File: src/rtl/guess_grader.sv
// guess_grader: sequential Znarly/Zood scorer for one Guess against the
// loaded master pattern. The grader does one exact-match pass over the slots,
// then one wrong-slot pass over the guess slots, and then presents the result
// for a single DONE cycle. It also keeps the per-game round count and the
// win and rounds-exhausted flags that the game FSM reads.
module guess_grader #(
    parameter int SLOTS      = 4,
    parameter int SHAPE_W    = 3,
    parameter int MAX_ROUNDS = 8
) (
    input  logic                       clock,
    input  logic                       reset,
    input  logic                       startGame,
    input  logic                       gradeIt,
    input  logic [SLOTS*SHAPE_W-1:0]   masterPattern,
    input  logic [SLOTS*SHAPE_W-1:0]   Guess,
    output logic [3:0]                 Znarly,
    output logic [3:0]                 Zood,
    output logic                       doneGrading,
    output logic                       busy,
    output logic [3:0]                 RoundNumber,
    output logic                       gameWon,
    output logic                       roundsExhausted
);

    localparam int PAT_W = SLOTS * SHAPE_W;
    localparam int ACC_W = $clog2(SLOTS + 1);
    localparam int IDX_W = (SLOTS > 1) ? $clog2(SLOTS) : 1;

    localparam logic [IDX_W-1:0] LAST_IDX  = IDX_W'(SLOTS - 1);
    localparam logic [ACC_W-1:0] ALL_EXACT = ACC_W'(SLOTS);
    localparam logic [3:0]       MAX_RN    = 4'(MAX_ROUNDS);

    typedef enum logic [1:0] {
        IDLE  = 2'd0,
        EXACT = 2'd1,
        ZOOD  = 2'd2,
        DONE  = 2'd3
    } state_t;

    state_t           state;
    state_t           stateNext;
    logic [IDX_W-1:0] idx;
    logic [IDX_W-1:0] idxNext;
    logic             accept;

    // Captured operands; pure data, only loaded on accept.
    logic [PAT_W-1:0] masterReg;
    logic [PAT_W-1:0] guessReg;

    // Slots already consumed by an exact or wrong-slot match.
    logic [SLOTS-1:0] mUsed;
    logic [SLOTS-1:0] gUsed;

    logic [ACC_W-1:0] znarlyAcc;
    logic [ACC_W-1:0] zoodAcc;
    logic [ACC_W-1:0] zoodAccNext;

    logic [SHAPE_W-1:0] masterSlot;
    logic [SHAPE_W-1:0] guessSlot;
    logic               exactHit;
    logic               zoodHit;
    logic [SLOTS-1:0]   zoodPick;
    logic [3:0]         roundNext;

    // Extract shape k from a packed pattern; slot 0 is the least significant.
    function automatic logic [SHAPE_W-1:0] slotOf(input logic [PAT_W-1:0] pat,
                                                  input int k);
        return pat[SHAPE_W*k +: SHAPE_W];
    endfunction

    // Comparisons for the slot addressed by idx in the current pass.
    always_comb begin
        masterSlot = slotOf(masterReg, int'(idx));
        guessSlot  = slotOf(guessReg, int'(idx));
        exactHit   = (masterSlot == guessSlot);
    end

    // Wrong-slot search: lowest unused master slot holding this guess shape.
    always_comb begin
        zoodHit  = 1'b0;
        zoodPick = '0;
        if (!gUsed[idx]) begin
            for (int j = 0; j < SLOTS; j++) begin
                if (!zoodHit && !mUsed[j] && (slotOf(masterReg, j) == guessSlot)) begin
                    zoodHit     = 1'b1;
                    zoodPick[j] = 1'b1;
                end
            end
        end
    end

    // Final-cycle values: Zood including the last guess slot, next round count.
    always_comb begin
        zoodAccNext = zoodAcc + ACC_W'(zoodHit);
        roundNext   = (RoundNumber >= MAX_RN) ? MAX_RN : RoundNumber + 4'd1;
    end

    // State register and pass index.
    always_ff @(posedge clock) begin
        if (reset) begin
            state <= IDLE;
            idx   <= '0;
        end else begin
            state <= stateNext;
            idx   <= idxNext;
        end
    end

    // Next-state logic, accept decision and handshake outputs.
    always_comb begin
        stateNext   = state;
        idxNext     = idx;
        accept      = 1'b0;
        busy        = (state != IDLE);
        doneGrading = (state == DONE);
        case (state)
            IDLE: begin
                // startGame clears the flags this same edge, so it re-enables grading.
                if (gradeIt && (startGame || (!gameWon && !roundsExhausted))) begin
                    accept    = 1'b1;
                    stateNext = EXACT;
                    idxNext   = '0;
                end
            end
            EXACT: begin
                if (idx == LAST_IDX) begin
                    stateNext = ZOOD;
                    idxNext   = '0;
                end else begin
                    idxNext = idx + IDX_W'(1);
                end
            end
            ZOOD: begin
                if (idx == LAST_IDX) begin
                    stateNext = DONE;
                    idxNext   = '0;
                end else begin
                    idxNext = idx + IDX_W'(1);
                end
            end
            DONE: begin
                stateNext = IDLE;
            end
            default: begin
                stateNext = IDLE;
                idxNext   = '0;
            end
        endcase
    end

    // Operand capture on accept.
    always_ff @(posedge clock) begin
        if (accept) begin
            masterReg <= masterPattern;
            guessReg  <= Guess;
        end
    end

    // Match flags and accumulators for the two scoring passes.
    always_ff @(posedge clock) begin
        if (reset) begin
            mUsed     <= '0;
            gUsed     <= '0;
            znarlyAcc <= '0;
            zoodAcc   <= '0;
        end else if (accept) begin
            mUsed     <= '0;
            gUsed     <= '0;
            znarlyAcc <= '0;
            zoodAcc   <= '0;
        end else if (state == EXACT) begin
            if (exactHit) begin
                mUsed[idx] <= 1'b1;
                gUsed[idx] <= 1'b1;
                znarlyAcc  <= znarlyAcc + ACC_W'(1);
            end
        end else if (state == ZOOD) begin
            if (zoodHit) begin
                mUsed   <= mUsed | zoodPick;
                zoodAcc <= zoodAccNext;
            end
        end
    end

    // Result outputs and game bookkeeping, updated on entry to DONE.
    always_ff @(posedge clock) begin
        if (reset) begin
            Znarly          <= '0;
            Zood            <= '0;
            RoundNumber     <= '0;
            gameWon         <= 1'b0;
            roundsExhausted <= 1'b0;
        end else if ((state == IDLE) && startGame) begin
            RoundNumber     <= '0;
            gameWon         <= 1'b0;
            roundsExhausted <= 1'b0;
        end else if ((state == ZOOD) && (idx == LAST_IDX)) begin
            Znarly      <= 4'(znarlyAcc);
            Zood        <= 4'(zoodAccNext);
            RoundNumber <= roundNext;
            if (znarlyAcc == ALL_EXACT) begin
                gameWon <= 1'b1;
            end else if (roundNext == MAX_RN) begin
                roundsExhausted <= 1'b1;
            end
        end
    end

endmodule
File: config.mk
export PLATFORM = ihp-sg13g2
export DESIGN_NAME = guess_grader
export DESIGN_NICKNAME = d
export VERILOG_FILES = /design/src/rtl/guess_grader.sv
export SDC_FILE = /design/constraint.sdc
export NUM_CORES = 1
export LEC_CHECK = 0
export BUFFER_PORTS_ARGS = -buffer_cell sg13g2_buf_2
export CORE_MARGIN = 20
export CORE_UTILIZATION = 45
export CTS_CLUSTER_DIAMETER = 40
export CTS_CLUSTER_SIZE = 8
export DETAILED_ROUTE_END_ITERATION = 10
export GPL_TIMING_DRIVEN = 0
export PLACE_DENSITY = 0.69
export SYNTH_ARGS = -nofsm -noshare
export SYNTH_HDL_FRONTEND = slang
export SYNTH_SLANG_ARGS = --single-unit
File: constraint.sdc
create_clock -name clock -period 2.8 [get_ports clock]
set_clock_uncertainty 0.15 [all_clocks]
set_input_delay 0.42 -clock clock [delete_from_list [all_inputs] [get_ports clock]]
set_output_delay 0.42 -clock clock [all_outputs]
set_load 0.02 [all_outputs]
File: ihp-sg13g2_excerpts/config.mk
# Some lines of ihp-sg13g2/config.mk
# The design's config.mk overrides what is set with ?=.
export DONT_USE_CELLS += \
sg13g2_lgcp_1 \
sg13g2_sighold \
sg13g2_slgcp_1 \
sg13g2_dfrbp_2
export IO_PLACER_V ?= Metal2
export IO_PLACER_H ?= Metal3
export MIN_ROUTING_LAYER    ?= Metal2
export MAX_ROUTING_LAYER    ?= Metal5
File: ihp-sg13g2_excerpts/tech.lef
# Some lines of ihp-sg13g2/lef/sg13g2_tech.lef
LAYER Metal1
  TYPE ROUTING ;
  DIRECTION HORIZONTAL ;
  PITCH 0.42 ;
  WIDTH 0.16 ;
END Metal1
LAYER Metal2
  TYPE ROUTING ;
  DIRECTION VERTICAL ;
  PITCH 0.48 ;
  WIDTH 0.20 ;
END Metal2
LAYER Metal3
  TYPE ROUTING ;
  DIRECTION HORIZONTAL ;
  PITCH 0.42 ;
  WIDTH 0.20 ;
END Metal3
LAYER Metal4
  TYPE ROUTING ;
  DIRECTION VERTICAL ;
  PITCH 0.48 ;
  WIDTH 0.20 ;
END Metal4
LAYER Metal5
  TYPE ROUTING ;
  DIRECTION HORIZONTAL ;
  PITCH 0.42 ;
  WIDTH 0.20 ;
END Metal5
# Some lines of ihp-sg13g2/lef/sg13g2_stdcell.lef
SITE CoreSite
  CLASS CORE ;
  SIZE 0.48 BY 3.78 ;
END CoreSite
File: ihp-sg13g2_excerpts/setRC.tcl
# Some lines of ihp-sg13g2/setRC.tcl
# kohm/um and pF/um, for estimates until the routed wires are extracted.
set_layer_rc -layer Metal2 -resistance 2.53519E-03 -capacitance 1.69121E-04
set_layer_rc -layer Metal3 -resistance 1.54329E-03 -capacitance 1.82832E-04
set_layer_rc -layer Metal4 -resistance 6.31424E-04 -capacitance 1.66454E-04
set_layer_rc -layer Metal5 -resistance 6.84051E-04 -capacitance 8.57431E-05
set_wire_rc -signal -resistance 2.07259E-03 -capacitance 1.73072E-04
set_wire_rc -clock -resistance 2.48603E-03 -capacitance 1.44812E-04
File: ihp-sg13g2_excerpts/cells.lib
/* Parts of the Liberty data used for synthesis and timing (excerpt, values as in the source). It
   holds, for a selection of cell families, the type with the most total area after synthesis of run
   1. It also covers part of the worst setup path after layout of run 1. Some of that path's arcs
   have their delay table, with only the index points near the path's slews and loads. Where several
   tables fit an arc's edges, the slowest sets its delay; tables that set no delay on this path are
   left out. The other tables are samples, cut to their first index points. Everything else is left
   out. */
/* ihp-sg13g2/lib/sg13g2_stdcell_typ_1p20V_25C.lib */
library (sg13g2_stdcell_typ_1p20V_25C) {
  delay_model : table_lookup;
  capacitive_load_unit (1,pf);
  leakage_power_unit : "1pW";
  time_unit : "1ns";
  voltage_unit : "1V";
  nom_temperature : 25;
  nom_voltage : 1.2;
  operating_conditions (sg13g2_stdcell_typ_1p20V_25C) {
    process : 1;
    temperature : 25;
    voltage : 1.2;
  }
  power_lut_template (POWER_7x7ds1) {
    variable_1 : input_transition_time;
    variable_2 : total_output_net_capacitance;
  }
  lu_table_template (TIMING_DELAY_7x7ds1) {
    variable_1 : input_net_transition;
    variable_2 : total_output_net_capacitance;
  }
  power_lut_template (passive_POWER_7x1ds1) {
    variable_1 : input_transition_time;
  }
  cell (sg13g2_a21oi_1) {
    area : 9.072;
    cell_leakage_power : 114.477;
    pin (Y) {
      direction : "output";
      function : "!((A1*A2)+B1)";
      max_capacitance : 0.3;
    }
    pin (A1) {
      direction : "input";
      capacitance : 0.00301392;
      rise_capacitance : 0.00298592;
      fall_capacitance : 0.00304192;
    }
    pin (A2) {
      direction : "input";
      capacitance : 0.00304949;
      rise_capacitance : 0.00309582;
      fall_capacitance : 0.00300316;
    }
    pin (B1) {
      direction : "input";
      capacitance : 0.00287829;
      rise_capacitance : 0.0029488;
      fall_capacitance : 0.00280779;
    }
  }
  cell (sg13g2_a221oi_1) {
    area : 14.5152;
    pin (Y) {
      direction : "output";
      function : "!((A1*A2)+(B1*B2)+C1)";
      max_capacitance : 0.3;
      timing () {
        related_pin : "A2";
        timing_sense : negative_unate;
        timing_type : combinational;
        when : "(A1 * B1 * !B2 * !C1)";
        cell_rise (TIMING_DELAY_7x7ds1) {
          index_1 ("0.0186, 0.0966, 0.174");
          index_2 ("0.001, 0.0234, 0.039");
          values ( \
            "0.118621, 0.318279, 0.455509", \
            "0.148888, 0.349803, 0.48724", \
            "0.16945, 0.373222, 0.510878" \
          );
        }
      }
    }
    pin (A1) {
      direction : "input";
      capacitance : 0.00296655;
      rise_capacitance : 0.00294125;
      fall_capacitance : 0.00299185;
    }
    pin (A2) {
      direction : "input";
      capacitance : 0.00300247;
      rise_capacitance : 0.00305076;
      fall_capacitance : 0.00295419;
    }
    pin (B1) {
      direction : "input";
      capacitance : 0.00292453;
      rise_capacitance : 0.00291621;
      fall_capacitance : 0.00293285;
    }
    pin (B2) {
      direction : "input";
      capacitance : 0.00302059;
      rise_capacitance : 0.00308525;
      fall_capacitance : 0.00295594;
    }
    pin (C1) {
      direction : "input";
      capacitance : 0.0028559;
      rise_capacitance : 0.00293337;
      fall_capacitance : 0.00277843;
    }
  }
  cell (sg13g2_buf_4) {
    area : 14.5152;
    pin (X) {
      direction : "output";
      function : "A";
      max_capacitance : 1.2;
      timing () {
        related_pin : "A";
        timing_sense : positive_unate;
        timing_type : combinational;
        cell_rise (TIMING_DELAY_7x7ds1) {
          index_1 ("0.0186, 0.0966");
          index_2 ("0.001, 0.0936");
          values ( \
            "0.0708627, 0.146472", \
            "0.112562, 0.189354" \
          );
        }
      }
    }
    pin (A) {
      direction : "input";
      capacitance : 0.00370215;
      rise_capacitance : 0.0038592;
      fall_capacitance : 0.00354511;
    }
  }
  cell (sg13g2_dfrbpq_1) {
    area : 48.9888;
    cell_leakage_power : 510.516;
    pin (Q) {
      direction : "output";
      function : "IQ";
      max_capacitance : 0.3;
      timing () {
        related_pin : "CLK";
        timing_sense : non_unate;
        timing_type : rising_edge;
        cell_rise (TIMING_DELAY_7x7ds1) {
          index_1 ("0.0186, 0.0966, 0.174");
          index_2 ("0.001, 0.0234, 0.039");
          values ( \
            "0.156312, 0.221556, 0.264872", \
            "0.193883, 0.259702, 0.303134", \
            "0.219552, 0.28525, 0.328671" \
          );
        }
      }
    }
    pin (CLK) {
      direction : "input";
      capacitance : 0.00276968;
      rise_capacitance : 0.00296935;
      fall_capacitance : 0.00253673;
      internal_power () {
        rise_power (passive_POWER_7x1ds1) {
          index_1 ("0.0186, 0.0966");
          values ( \
            "0.0110468, 0.0106605" \
          );
        }
      }
    }
    pin (D) {
      direction : "input";
      capacitance : 0.00141962;
      rise_capacitance : 0.00140953;
      fall_capacitance : 0.00142972;
    }
    pin (RESET_B) {
      direction : "input";
      capacitance : 0.00508666;
      rise_capacitance : 0.00509659;
      fall_capacitance : 0.00507838;
    }
    ff (IQ,IQN) {
      clear : "RESET_B'";
      clocked_on : "CLK";
      next_state : "D";
    }
  }
  cell (sg13g2_mux2_1) {
    area : 18.144;
    cell_leakage_power : 246.339;
    pin (X) {
      direction : "output";
      function : "(!S*A0)+(S*A1)";
      max_capacitance : 0.3;
      internal_power () {
        related_pin : "S";
        rise_power (POWER_7x7ds1) {
          index_1 ("0.0186, 0.0966");
          index_2 ("0.001, 0.0234");
          values ( \
            "0.00907677, 0.00945737", \
            "0.00898543, 0.00934673" \
          );
        }
      }
    }
    pin (A0) {
      direction : "input";
      capacitance : 0.00278055;
      rise_capacitance : 0.00282301;
      fall_capacitance : 0.00273808;
    }
    pin (A1) {
      direction : "input";
      capacitance : 0.00288461;
      rise_capacitance : 0.0029269;
      fall_capacitance : 0.00284232;
    }
    pin (S) {
      direction : "input";
      capacitance : 0.00505031;
      rise_capacitance : 0.00509659;
      fall_capacitance : 0.00500403;
    }
  }
  cell (sg13g2_nor2_1) {
    area : 7.2576;
    cell_leakage_power : 82.9235;
    pin (Y) {
      direction : "output";
      function : "!(A+B)";
      max_capacitance : 0.3;
    }
    pin (A) {
      direction : "input";
      capacitance : 0.00304068;
      rise_capacitance : 0.00301218;
      fall_capacitance : 0.00306918;
    }
    pin (B) {
      direction : "input";
      capacitance : 0.00291906;
      rise_capacitance : 0.00299277;
      fall_capacitance : 0.00284534;
    }
  }
  cell (sg13g2_or4_1) {
    area : 14.5152;
    pin (X) {
      direction : "output";
      function : "(A+B+C+D)";
      max_capacitance : 0.3;
      timing () {
        related_pin : "D";
        timing_sense : positive_unate;
        timing_type : combinational;
        cell_rise (TIMING_DELAY_7x7ds1) {
          index_1 ("0.0966, 0.174, 0.3294, 0.6408");
          index_2 ("0.001, 0.0234");
          values ( \
            "0.0945454, 0.161884", \
            "0.11793, 0.186683", \
            "0.150864, 0.222901", \
            "0.195099, 0.276421" \
          );
        }
      }
    }
    pin (A) {
      direction : "input";
      capacitance : 0.00258785;
      rise_capacitance : 0.00260102;
      fall_capacitance : 0.00257468;
    }
    pin (B) {
      direction : "input";
      capacitance : 0.00249715;
      rise_capacitance : 0.00253225;
      fall_capacitance : 0.00246206;
    }
    pin (C) {
      direction : "input";
      capacitance : 0.00246439;
      rise_capacitance : 0.00251537;
      fall_capacitance : 0.00241342;
    }
    pin (D) {
      direction : "input";
      capacitance : 0.00238229;
      rise_capacitance : 0.00248657;
      fall_capacitance : 0.00227801;
    }
  }
  cell (sg13g2_xor2_1) {
    area : 14.5152;
    cell_leakage_power : 184.817;
    pin (X) {
      direction : "output";
      function : "(A^B)";
      max_capacitance : 0.3;
      timing () {
        related_pin : "B";
        timing_sense : positive_unate;
        timing_type : combinational;
        when : "!A";
        cell_fall (TIMING_DELAY_7x7ds1) {
          index_1 ("0.0966, 0.174, 0.3294");
          index_2 ("0.001, 0.0234, 0.039");
          values ( \
            "0.112178, 0.174534, 0.210026", \
            "0.133433, 0.197358, 0.233275", \
            "0.163567, 0.230612, 0.266597" \
          );
        }
      }
    }
    pin (A) {
      direction : "input";
      capacitance : 0.00574527;
      rise_capacitance : 0.00581365;
      fall_capacitance : 0.00567688;
    }
    pin (B) {
      direction : "input";
      capacitance : 0.00513561;
      rise_capacitance : 0.00521677;
      fall_capacitance : 0.00505445;
    }
  }
}
* The excerpt's cells in the synthesized netlist of run 1
** Instances and area
- dfrbpq_1 :: count 54, total area 2645.4 um2
- mux2_1 :: count 27, total area 489.9 um2
- xor2_1 :: count 16, total area 232.2 um2
- a21oi_1 :: count 23, total area 208.7 um2
- nor2_1 :: count 24, total area 174.2 um2
- a221oi_1 :: count 2, total area 29.0 um2
- buf_4 :: count 1, total area 14.5 um2
- or4_1 :: count 1, total area 14.5 um2
- types not in the excerpt (25) :: count 115, total area 1297.2 um2
- all cells :: count 263, total area 5105.6 um2

* Cell delays on the worst setup path of the routed design of run 1
Loads are pin plus wire capacitance. Wire resistance can move a delay away from a plain table lookup.
** Start of the path
- Path type :: register to register
- Launch clock arrival :: 0.2365 ns
** Arc by arc
- dfrbpq_1 :: timing arc CLK to Q, transitions rise to rise, input wire delay 0.0000 ns, slew at the input 0.0467 ns, output load 0.0046 pF, arc delay 0.1803 ns, output arrival 0.4169 ns
- buf_4 :: timing arc A to X, transitions rise to rise, input wire delay 0.0000 ns, slew at the input 0.0300 ns, output load 0.0556 pF, arc delay 0.1210 ns, output arrival 0.5379 ns
- mux4_1 :: timing arc S0 to X, transitions rise to fall, input wire delay 0.0010 ns, slew at the input 0.0701 ns, output load 0.0354 pF, arc delay 0.3322 ns, output arrival 0.8712 ns
- xor2_1 :: timing arc B to X, transitions fall to fall, input wire delay 0.0008 ns, slew at the input 0.1332 ns, output load 0.0039 pF, arc delay 0.1305 ns, output arrival 1.0025 ns
- nor4_1 :: timing arc C to Y, transitions fall to rise, input wire delay 0.0000 ns, slew at the input 0.0670 ns, output load 0.0122 pF, arc delay 0.2469 ns, output arrival 1.2494 ns
- or4_1 :: timing arc D to X, transitions rise to rise, input wire delay 0.0001 ns, slew at the input 0.2560 ns, output load 0.0109 pF, arc delay 0.1663 ns, output arrival 1.4158 ns
- buf_8 :: timing arc A to X, transitions rise to rise, input wire delay 0.0001 ns, slew at the input 0.0587 ns, output load 0.0092 pF, arc delay 0.0785 ns, output arrival 1.4944 ns
- buf_1 :: timing arc A to X, transitions rise to rise, input wire delay 0.0001 ns, slew at the input 0.0201 ns, output load 0.0400 pF, arc delay 0.1620 ns, output arrival 1.6566 ns
- a21oi_2 :: timing arc A1 to Y, transitions rise to fall, input wire delay 0.0003 ns, slew at the input 0.1678 ns, output load 0.0194 pF, arc delay 0.1315 ns, output arrival 1.7884 ns
- a221oi_1 :: timing arc A2 to Y, transitions fall to rise, input wire delay 0.0004 ns, slew at the input 0.1151 ns, output load 0.0064 pF, arc delay 0.2028 ns, output arrival 1.9916 ns
** At the end point
- Arrival time :: 1.9916 ns
- Data required time :: 2.7377 ns
- Setup slack :: 0.7460 ns

==> impl_metrics.csv, run 1 <==
group,metric,value,unit
run_status,status,"finished clean",
timing,setup_violations,0,
clocking,cts_tree,"done",
clocking,clock_latency,0.24,ns
detailed_routing,via_count,2023,
worst_setup_path,slowest_delay,0.33,ns
timing,slew_headroom,83.5,%
die,io_pins,44,
worst_setup_path,regToRegStartpoint,"idx[0]",
global_routing,grt_pass1_vias,2140,
timing,worst_slew_pin_slew,0.414,ns
detailed_routing,routed_via_density,5.34,
worst_setup_path,worstSetupPathType,"register to register",
clocking,cts_sinks,54,
worst_setup_path,cp_slowest_cell,"mux4_1",
timing,period_needed,2.05,ns
power,p_leak,323,nW
global_routing,grt_pass1_wl,13400,um
detailed_routing,wl_per_cell,22.4,um
clocking,clk_pin_slew,0.05,ns
worst_setup_path,crit_path_end_kind,"register",
worst_setup_path,worstPathMaxFanout,8,
clocking,cts_resized,0,
detailed_routing,drt_iter0_drc,63,
logic_synthesis,ys_types,33,
clocking,numCtsBuffers,9,
die,die_h,147,um
place,place.port_buffers,41,
power,ir_drop,2.47,mV
detailed_routing,postRouteAntennaNets,0,
clocking,cts_max_path_buffers,2,
die,start_util,47.2,%
run,drv_cap,0,
logic_synthesis,yosysWarnings,1,
timing,fin_hold_ws,0.142,ns
die,rows,27,
logic_synthesis,syn_inst,263,
final_layout,antenna_cells,0,
worst_setup_path,setup.worst_path.start_class,"register",
clocking,hold_buffers,0,
place,gp_congestion,0.529,
worst_hold_path,hold_start,"gUsed[2]",
timing,drv_slew,0,
clocking,postCtsSetupBuffers,0,
die,die_w,147,um
timing,fin_setup_tns,0,ns
logic_synthesis,synth_area_leaders,"dfrbpq_1 52%, mux2_1 9.6%, mux4_1 5.2%, xor2_1 4.5%, a21oi_1 4.1%",
worst_setup_path,crit_required,2.74,ns
final_layout,utilization,56.2,%
timing,drv_fanout,0,
logic_synthesis,yosysSeqAreaShare,51.8,%
final_layout,finalNetCount,407,
detailed_routing,drtPass1Iterations,4,
worst_hold_path,hold_class,"register to register",
worst_setup_path,crit_arrival,1.99,ns
worst_setup_path,crit_chain,"buf_4 > mux4_1 > xor2_1 > nor4_1 > or4_1 > buf_8 > buf_1 > a21oi_2 > a221oi_1",
global_routing,grt_max_degree,9,
logic_synthesis,ys_seq_elements,54,
timing,fmax,487,MHz
logic_synthesis,synth_top_cell_area_share,51.8,%
timing,rsz0062_at_grt,"false",
power,power.total,1.68,mW
place,hpwl,6680,um
clocking,h-tree-depth,3,
timing,hold_viol_final,0,
worst_setup_path,crit_start,"idx[0]",
logic_synthesis,synth_common_cells,"54 x dfrbpq_1, 27 x mux2_1, 24 x nor2_1",
global_routing,overflow,0,
logic_synthesis,yosysMostFrequentCell,"dfrbpq_1",
detailed_routing,wl,8490,um
detailed_routing,drcViolationCount,0,
timing,period_share,73.4,%
die,tapCellCount,0,
clocking,cts-root-buf,"buf_4",
logic_synthesis,yosysTopAreaCell,"dfrbpq_1",
logic_synthesis,syn_area,0.00511,sq mm
logic_synthesis,synth_ff_type,"dfrbpq_1",
power,cellPowerDensity,276,mW/mm^2
final_layout,drive_gt1_share,15.6,%
final_layout,syn_to_final_growth,19.2,%
die,core_area,0.0108,sq mm
global_routing,antenna_found_initial,0,
global_routing,track_usage,5.55,%
logic_synthesis,avgSynthCellArea,19.4,sq um
die,dieArea,0.0215,sq mm
[critical path, delay by kind of cell (launching register included)]
family / cells / cell delay (ns)
AO/OA/AOI/OAI: 2 / 0.33
XOR/XNOR: 1 / 0.13
buffers and inverters: 3 / 0.36
flip-flops: 1 / 0.18
multiplexers: 1 / 0.33
AND/OR/NAND/NOR: 2 / 0.42
[final cells by class]
type,count,area [sq um]
fill,602,4740
clock buffer,9,131
tie,56,406
sequential,54,2650
multi-input combinational,182,2240
inverter,11,59.9
buffer,14,143
clock inverter,2,10.9
timing repair buffer,51,445
[flip-flops by register name (all words and copies together), names as in the netlist]
signal           count
guessReg            12
masterReg           12
RoundNumber          4
gUsed                4
mUsed                4
Znarly               3
Zood                 3
znarlyAcc            3
zoodAcc              3
idx                  2
state                2
gameWon              1
roundsExhausted      1
[cell families (layout without fill, tap and decap cells)]
group / Yosys count / in the layout / synth area share [%]
simple gates: 88 / 88 / 16.0
flops: 54 / 54 / 51.8
compound gates: 42 / 42 / 7.99
mux: 34 / 34 / 14.8
buf+inv: 25 / 87 / 3.98
xor+xnor: 18 / 18 / 5.12
other cells: 2 / 56 / 0.284
[cell usage in the layout, fill, tap and decap left out, drive strengths merged, types with 3 or more instances in the layout]
| master | count |
|---|---|
| and4 | 3 |
| dfrbpq | 54 |
| inv | 13 |
| nand3 | 5 |
| a21oi | 24 |
| mux4 | 7 |
| nor3 | 9 |
| o21ai | 12 |
| tiehi | 54 |
| nor2b | 6 |
| mux2 | 27 |
| and2 | 4 |
| xor2 | 16 |
| or2 | 3 |
| nor2 | 24 |
| nand2b | 5 |
| nand2 | 17 |
| buf | 74 |
| nor4 | 6 |
[routing by layer]
| layer | up-vias | wire [um] | track usage, % |
|---|---|---|---|
| Metal1 | 1143 | - | - |
| Metal2 | 857 | 4370 | 13.3 |
| Metal3 | 23 | 3970 | 9.35 |
| Metal4 | 0 | 151 | 0 |
| Metal5 | - | 0 | 0 |
[worst paths after layout]
kind / endpoint / slack (ns) / cells past startpoint
max: mUsed[2] / 0.75 / 9
min: gUsed[2] / 0.14 / 2
max reg2reg: mUsed[2] / 0.75 / 9
min reg2reg: gUsed[2] / 0.14 / 2
[stage by stage]
step	cells	setup slack [ns]	area (sq um)
floorplan	317	1.11	5500
global placement	358	0.896	5870
detailed placement	368	0.731	5940
CTS	379	0.720	6080
global route	379	0.562	6080
finish	379	0.746	6080
[report_power, final]
part	internal, mW	switching, mW
logic	0.140	0.127
clock network	0.121	0.161
registers	1.11	0.0262
Note: power is estimated with default switching activity, not from simulation.
==> run 2, diff against run 1 <==
--- a/config.mk
+++ b/config.mk
@@ -5,6 +5,7 @@
 export SDC_FILE = /design/constraint.sdc
 export NUM_CORES = 1
 export LEC_CHECK = 0
+export ABC_AREA = 1
 export BUFFER_PORTS_ARGS = -buffer_cell sg13g2_buf_2
 export CORE_MARGIN = 20
 export CORE_UTILIZATION = 45
==> constraint.sdc (replaced) <==
create_clock -name clock -period 2.2 [get_ports clock]
set_clock_uncertainty 0.15 [all_clocks]
set_input_delay 0.33 -clock clock [delete_from_list [all_inputs] [get_ports clock]]
set_output_delay 0.33 -clock clock [all_outputs]
set_load 0.02 [all_outputs]
==> run 2 against run 1 <==
Net effect:
- synthesized cell count grew 28%
- highest routed layer unchanged
- final area increased by 0.54%
- routed wire length increased by 8.5%
- critical path type unchanged
- combinational power grew 21%
- register-to-register slack worse by 0.56 ns
==> impl_metrics.csv, run 2 <==
group,metric,value,unit
die,rows,27,
final_layout,multiInputGateArea,0.00215,sq mm
worst_setup_path,regToRegStartpoint,"idx[0]",
worst_setup_path,worstSetupPathType,"register to register",
detailed_routing,drt_iter0_drc,119,
run,drv_cap,0,
clocking,clk_pin_slew,0.05,ns
final_layout,syn_to_final_growth,18.9,%
clocking,cts_sinks,54,
die,die_h,147,um
logic_synthesis,yosysSeqAreaShare,51.4,%
final_layout,antenna_cells,0,
detailed_routing,drcViolationCount,0,
timing,fin_ws,0.188,ns
power,power_switching,0.434,mW
logic_synthesis,yosysWarnings,1,
global_routing,grtUsagemetal3,9.21,%
worst_setup_path,crit_required,2.16,ns
worst_hold_path,hold_start,"Guess[5]",
place,hpwl,7380,um
logic_synthesis,synth_ff_type,"dfrbpq_1",
global_routing,use_metal4,0,%
detailed_routing,drtPass1Iterations,4,
logic_synthesis,ys_types,27,
timing,hold_viol_final,0,
clocking,cts_tree,"done",
clocking,hold_buffers,0,
detailed_routing,routed_via_density,5.20,
global_routing,grt-busiest-layer,"Metal2",
logic_synthesis,syn_area,0.00515,sq mm
worst_setup_path,crit_start,"idx[0]",
final_layout,fill_cells,616,
power,p_int,1.70,mW
clocking,postCtsSetupBuffers,0,
timing,fin_setup_tns,0,ns
detailed_routing,postRouteAntennaNets,0,
logic_synthesis,synth_area_leaders,"dfrbpq_1 51%, nand2_1 7.2%, a21oi_1 5.5%, mux2_1 4.9%, o21ai_1 4.8%",
worst_setup_path,crit_arrival,1.97,ns
clocking,h-tree-depth,3,
worst_setup_path,setup.worst_path.start_class,"register",
detailed_routing,wl_per_cell,20.4,um
place,gp_congestion,0.462,
timing,fmax,497,MHz
clocking,cts_max_path_buffers,2,
detailed_routing,via_count,2349,
timing,slew_headroom,85.6,%
power,p_leak,323,nW
logic_synthesis,yosysTopAreaCell,"dfrbpq_1",
logic_synthesis,synth_common_cells,"54 x dfrbpq_1, 51 x nand2_1, 39 x inv_1",
timing,drv_fanout,0,
timing,period_needed,2.01,ns
power,power.total,2.14,mW
place,pre_cts_slack,0.214,ns
final_layout,utilization,56.2,%
global_routing,grt_pass1_vias,2400,
die,dieArea,0.0216,sq mm
die,die_w,147,um
final_layout,top_regs,"guessReg (12), masterReg (12)",
logic_synthesis,yosysMostFrequentCell,"dfrbpq_1",
power,pwr-share-comb,15.1,%
final_layout,layout_common_cells,"54 x dfrbpq_1, 54 x tiehi, 51 x nand2_1, 41 x inv_1, 41 x buf_2",
logic_synthesis,synth_top_cell_area_share,51.4,%
power,pwr-share-clk,17.2,%
logic_synthesis,avgSynthCellArea,15.3,sq um
die,tapCellCount,0,
power,netSwitchingFraction,20.3,%
clocking,clock_latency,0.24,ns
global_routing,track_usage,6.04,%
power,seqPwrFrac,67.7,%
global_routing,antenna_found_initial,0,
global_routing,grt_max_degree,9,
global_routing,overflow,0,
die,start_util,47.3,%
worst_setup_path,crit_path_end_kind,"register",
timing,period_share,91.4,%
die,io_pins,44,
worst_hold_path,hold_class,"input pin to register",
logic_synthesis,syn_inst,337,
final_layout,ff_latch_area,0.00265,sq mm
global_routing,use_metal2,15.8,%
logic_synthesis,ys_seq_elements,54,
worst_setup_path,worstPathMaxFanout,8,
clocking,numCtsBuffers,9,
power,ir_drop,1.99,mV
global_routing,grt_pass1_wl,14600,um
final_layout,finalNetCount,480,
clocking,cts-root-buf,"buf_4",
timing,setup_violations,0,
place,place.port_buffers,41,
timing,worst_slew_pin_slew,0.362,ns
detailed_routing,wl,9220,um
power,cellPowerDensity,350,mW/mm^2
timing,drv_slew,0,
die,core_area,0.0109,sq mm
timing,rsz0062_at_grt,"false",
clocking,cts_resized,0,
run_status,status,"finished clean",
final_layout,drive_gt1_share,14.6,%
run 2: cell count changes in the layout (fill, tap and decap cells not counted), moves of 7 or more:
cell | before | now
nand2_1 | 17 | 51
inv_1 | 13 | 41
o21ai_1 | 12 | 27
xor2_1 | 16 | 1
mux2_1 | 27 | 14
nand3_1 | 5 | 17
nor2_1 | 24 | 33
a21oi_1 | 23 | 31
nor2_2 | 0 | 8
mux4_1 | 7 | 0
run 2: layer usage:
| layer | share of wire, % | routed length [um] | vias to the layer above |
|---|---|---|---|
| Metal1 | - | - | 1319 |
| Metal2 | 55 | 5110 | 973 |
| Metal3 | 42 | 3870 | 57 |
| Metal4 | 2.6 | 236 | 0 |
| Metal5 | 0 | 0 | - |
run 2: cell families after synthesis:
logic type	synth area share, %
AO/OA/AOI/OAI	12.3
flip-flops	51.4
multiplexers	4.94
AND/OR/NAND/NOR	22.9
buffers and inverters	6.45
XOR/XNOR	1.69
other	0.282
run 2: cell type report:
cell class / instances / area share, %
buffer: 9 / 1.60
clock buffer: 9 / 2.14
clock inverter: 2 / 0.178
inverter: 42 / 3.83
multi-input combinational: 230 / 35.2
sequential: 54 / 43.3
tie: 56 / 6.64
timing repair buffer: 50 / 7.15
run 2: power groups by stage:
stage	logic, mW	clock network [mW]	registers, mW
floorplan	0.245	0	1.45
global placement	0.308	0	1.47
detailed placement	0.320	0	1.47
CTS	0.321	0.384	1.45
global route	0.360	0.417	1.45
finish	0.324	0.368	1.45
run 2: through the flow:
stage | instances | hold WS (ns) | cell area (sq um)
after CTS | 452 | 0.0883 | 6120
after global routing | 452 | 0.0813 | 6120
after global placement | 432 | 0.124 | 5910
after detailed placement | 441 | 0.126 | 5970
final | 452 | 0.0999 | 6120
after floorplan | 391 | 0.112 | 5540
run 2: path summary, 6_finish.rpt:
check / end / slack (ns) / cells past startpoint
max: mUsed[0] / 0.19 / 15
min: guessReg[5] / 0.1 / 3
max reg2reg: mUsed[0] / 0.19 / 15
min reg2reg: mUsed[1] / 0.14 / 2
run 2: worst max-delay path: stages, from the launching register on:
cell,delay [ns]
dfrbpq_1,0.28
nor2_2,0.08
buf_1,0.18
nand2_1,0.07
nand2_1,0.06
nor2_2,0.15
nor2b_1,0.07
nor2b_1,0.08
nand2_1,0.08
nor2_2,0.09
nor2_2,0.07
nand3_1,0.08
nand3_1,0.21
nand2_2,0.10
nand2b_1,0.07
a21oi_1,0.07
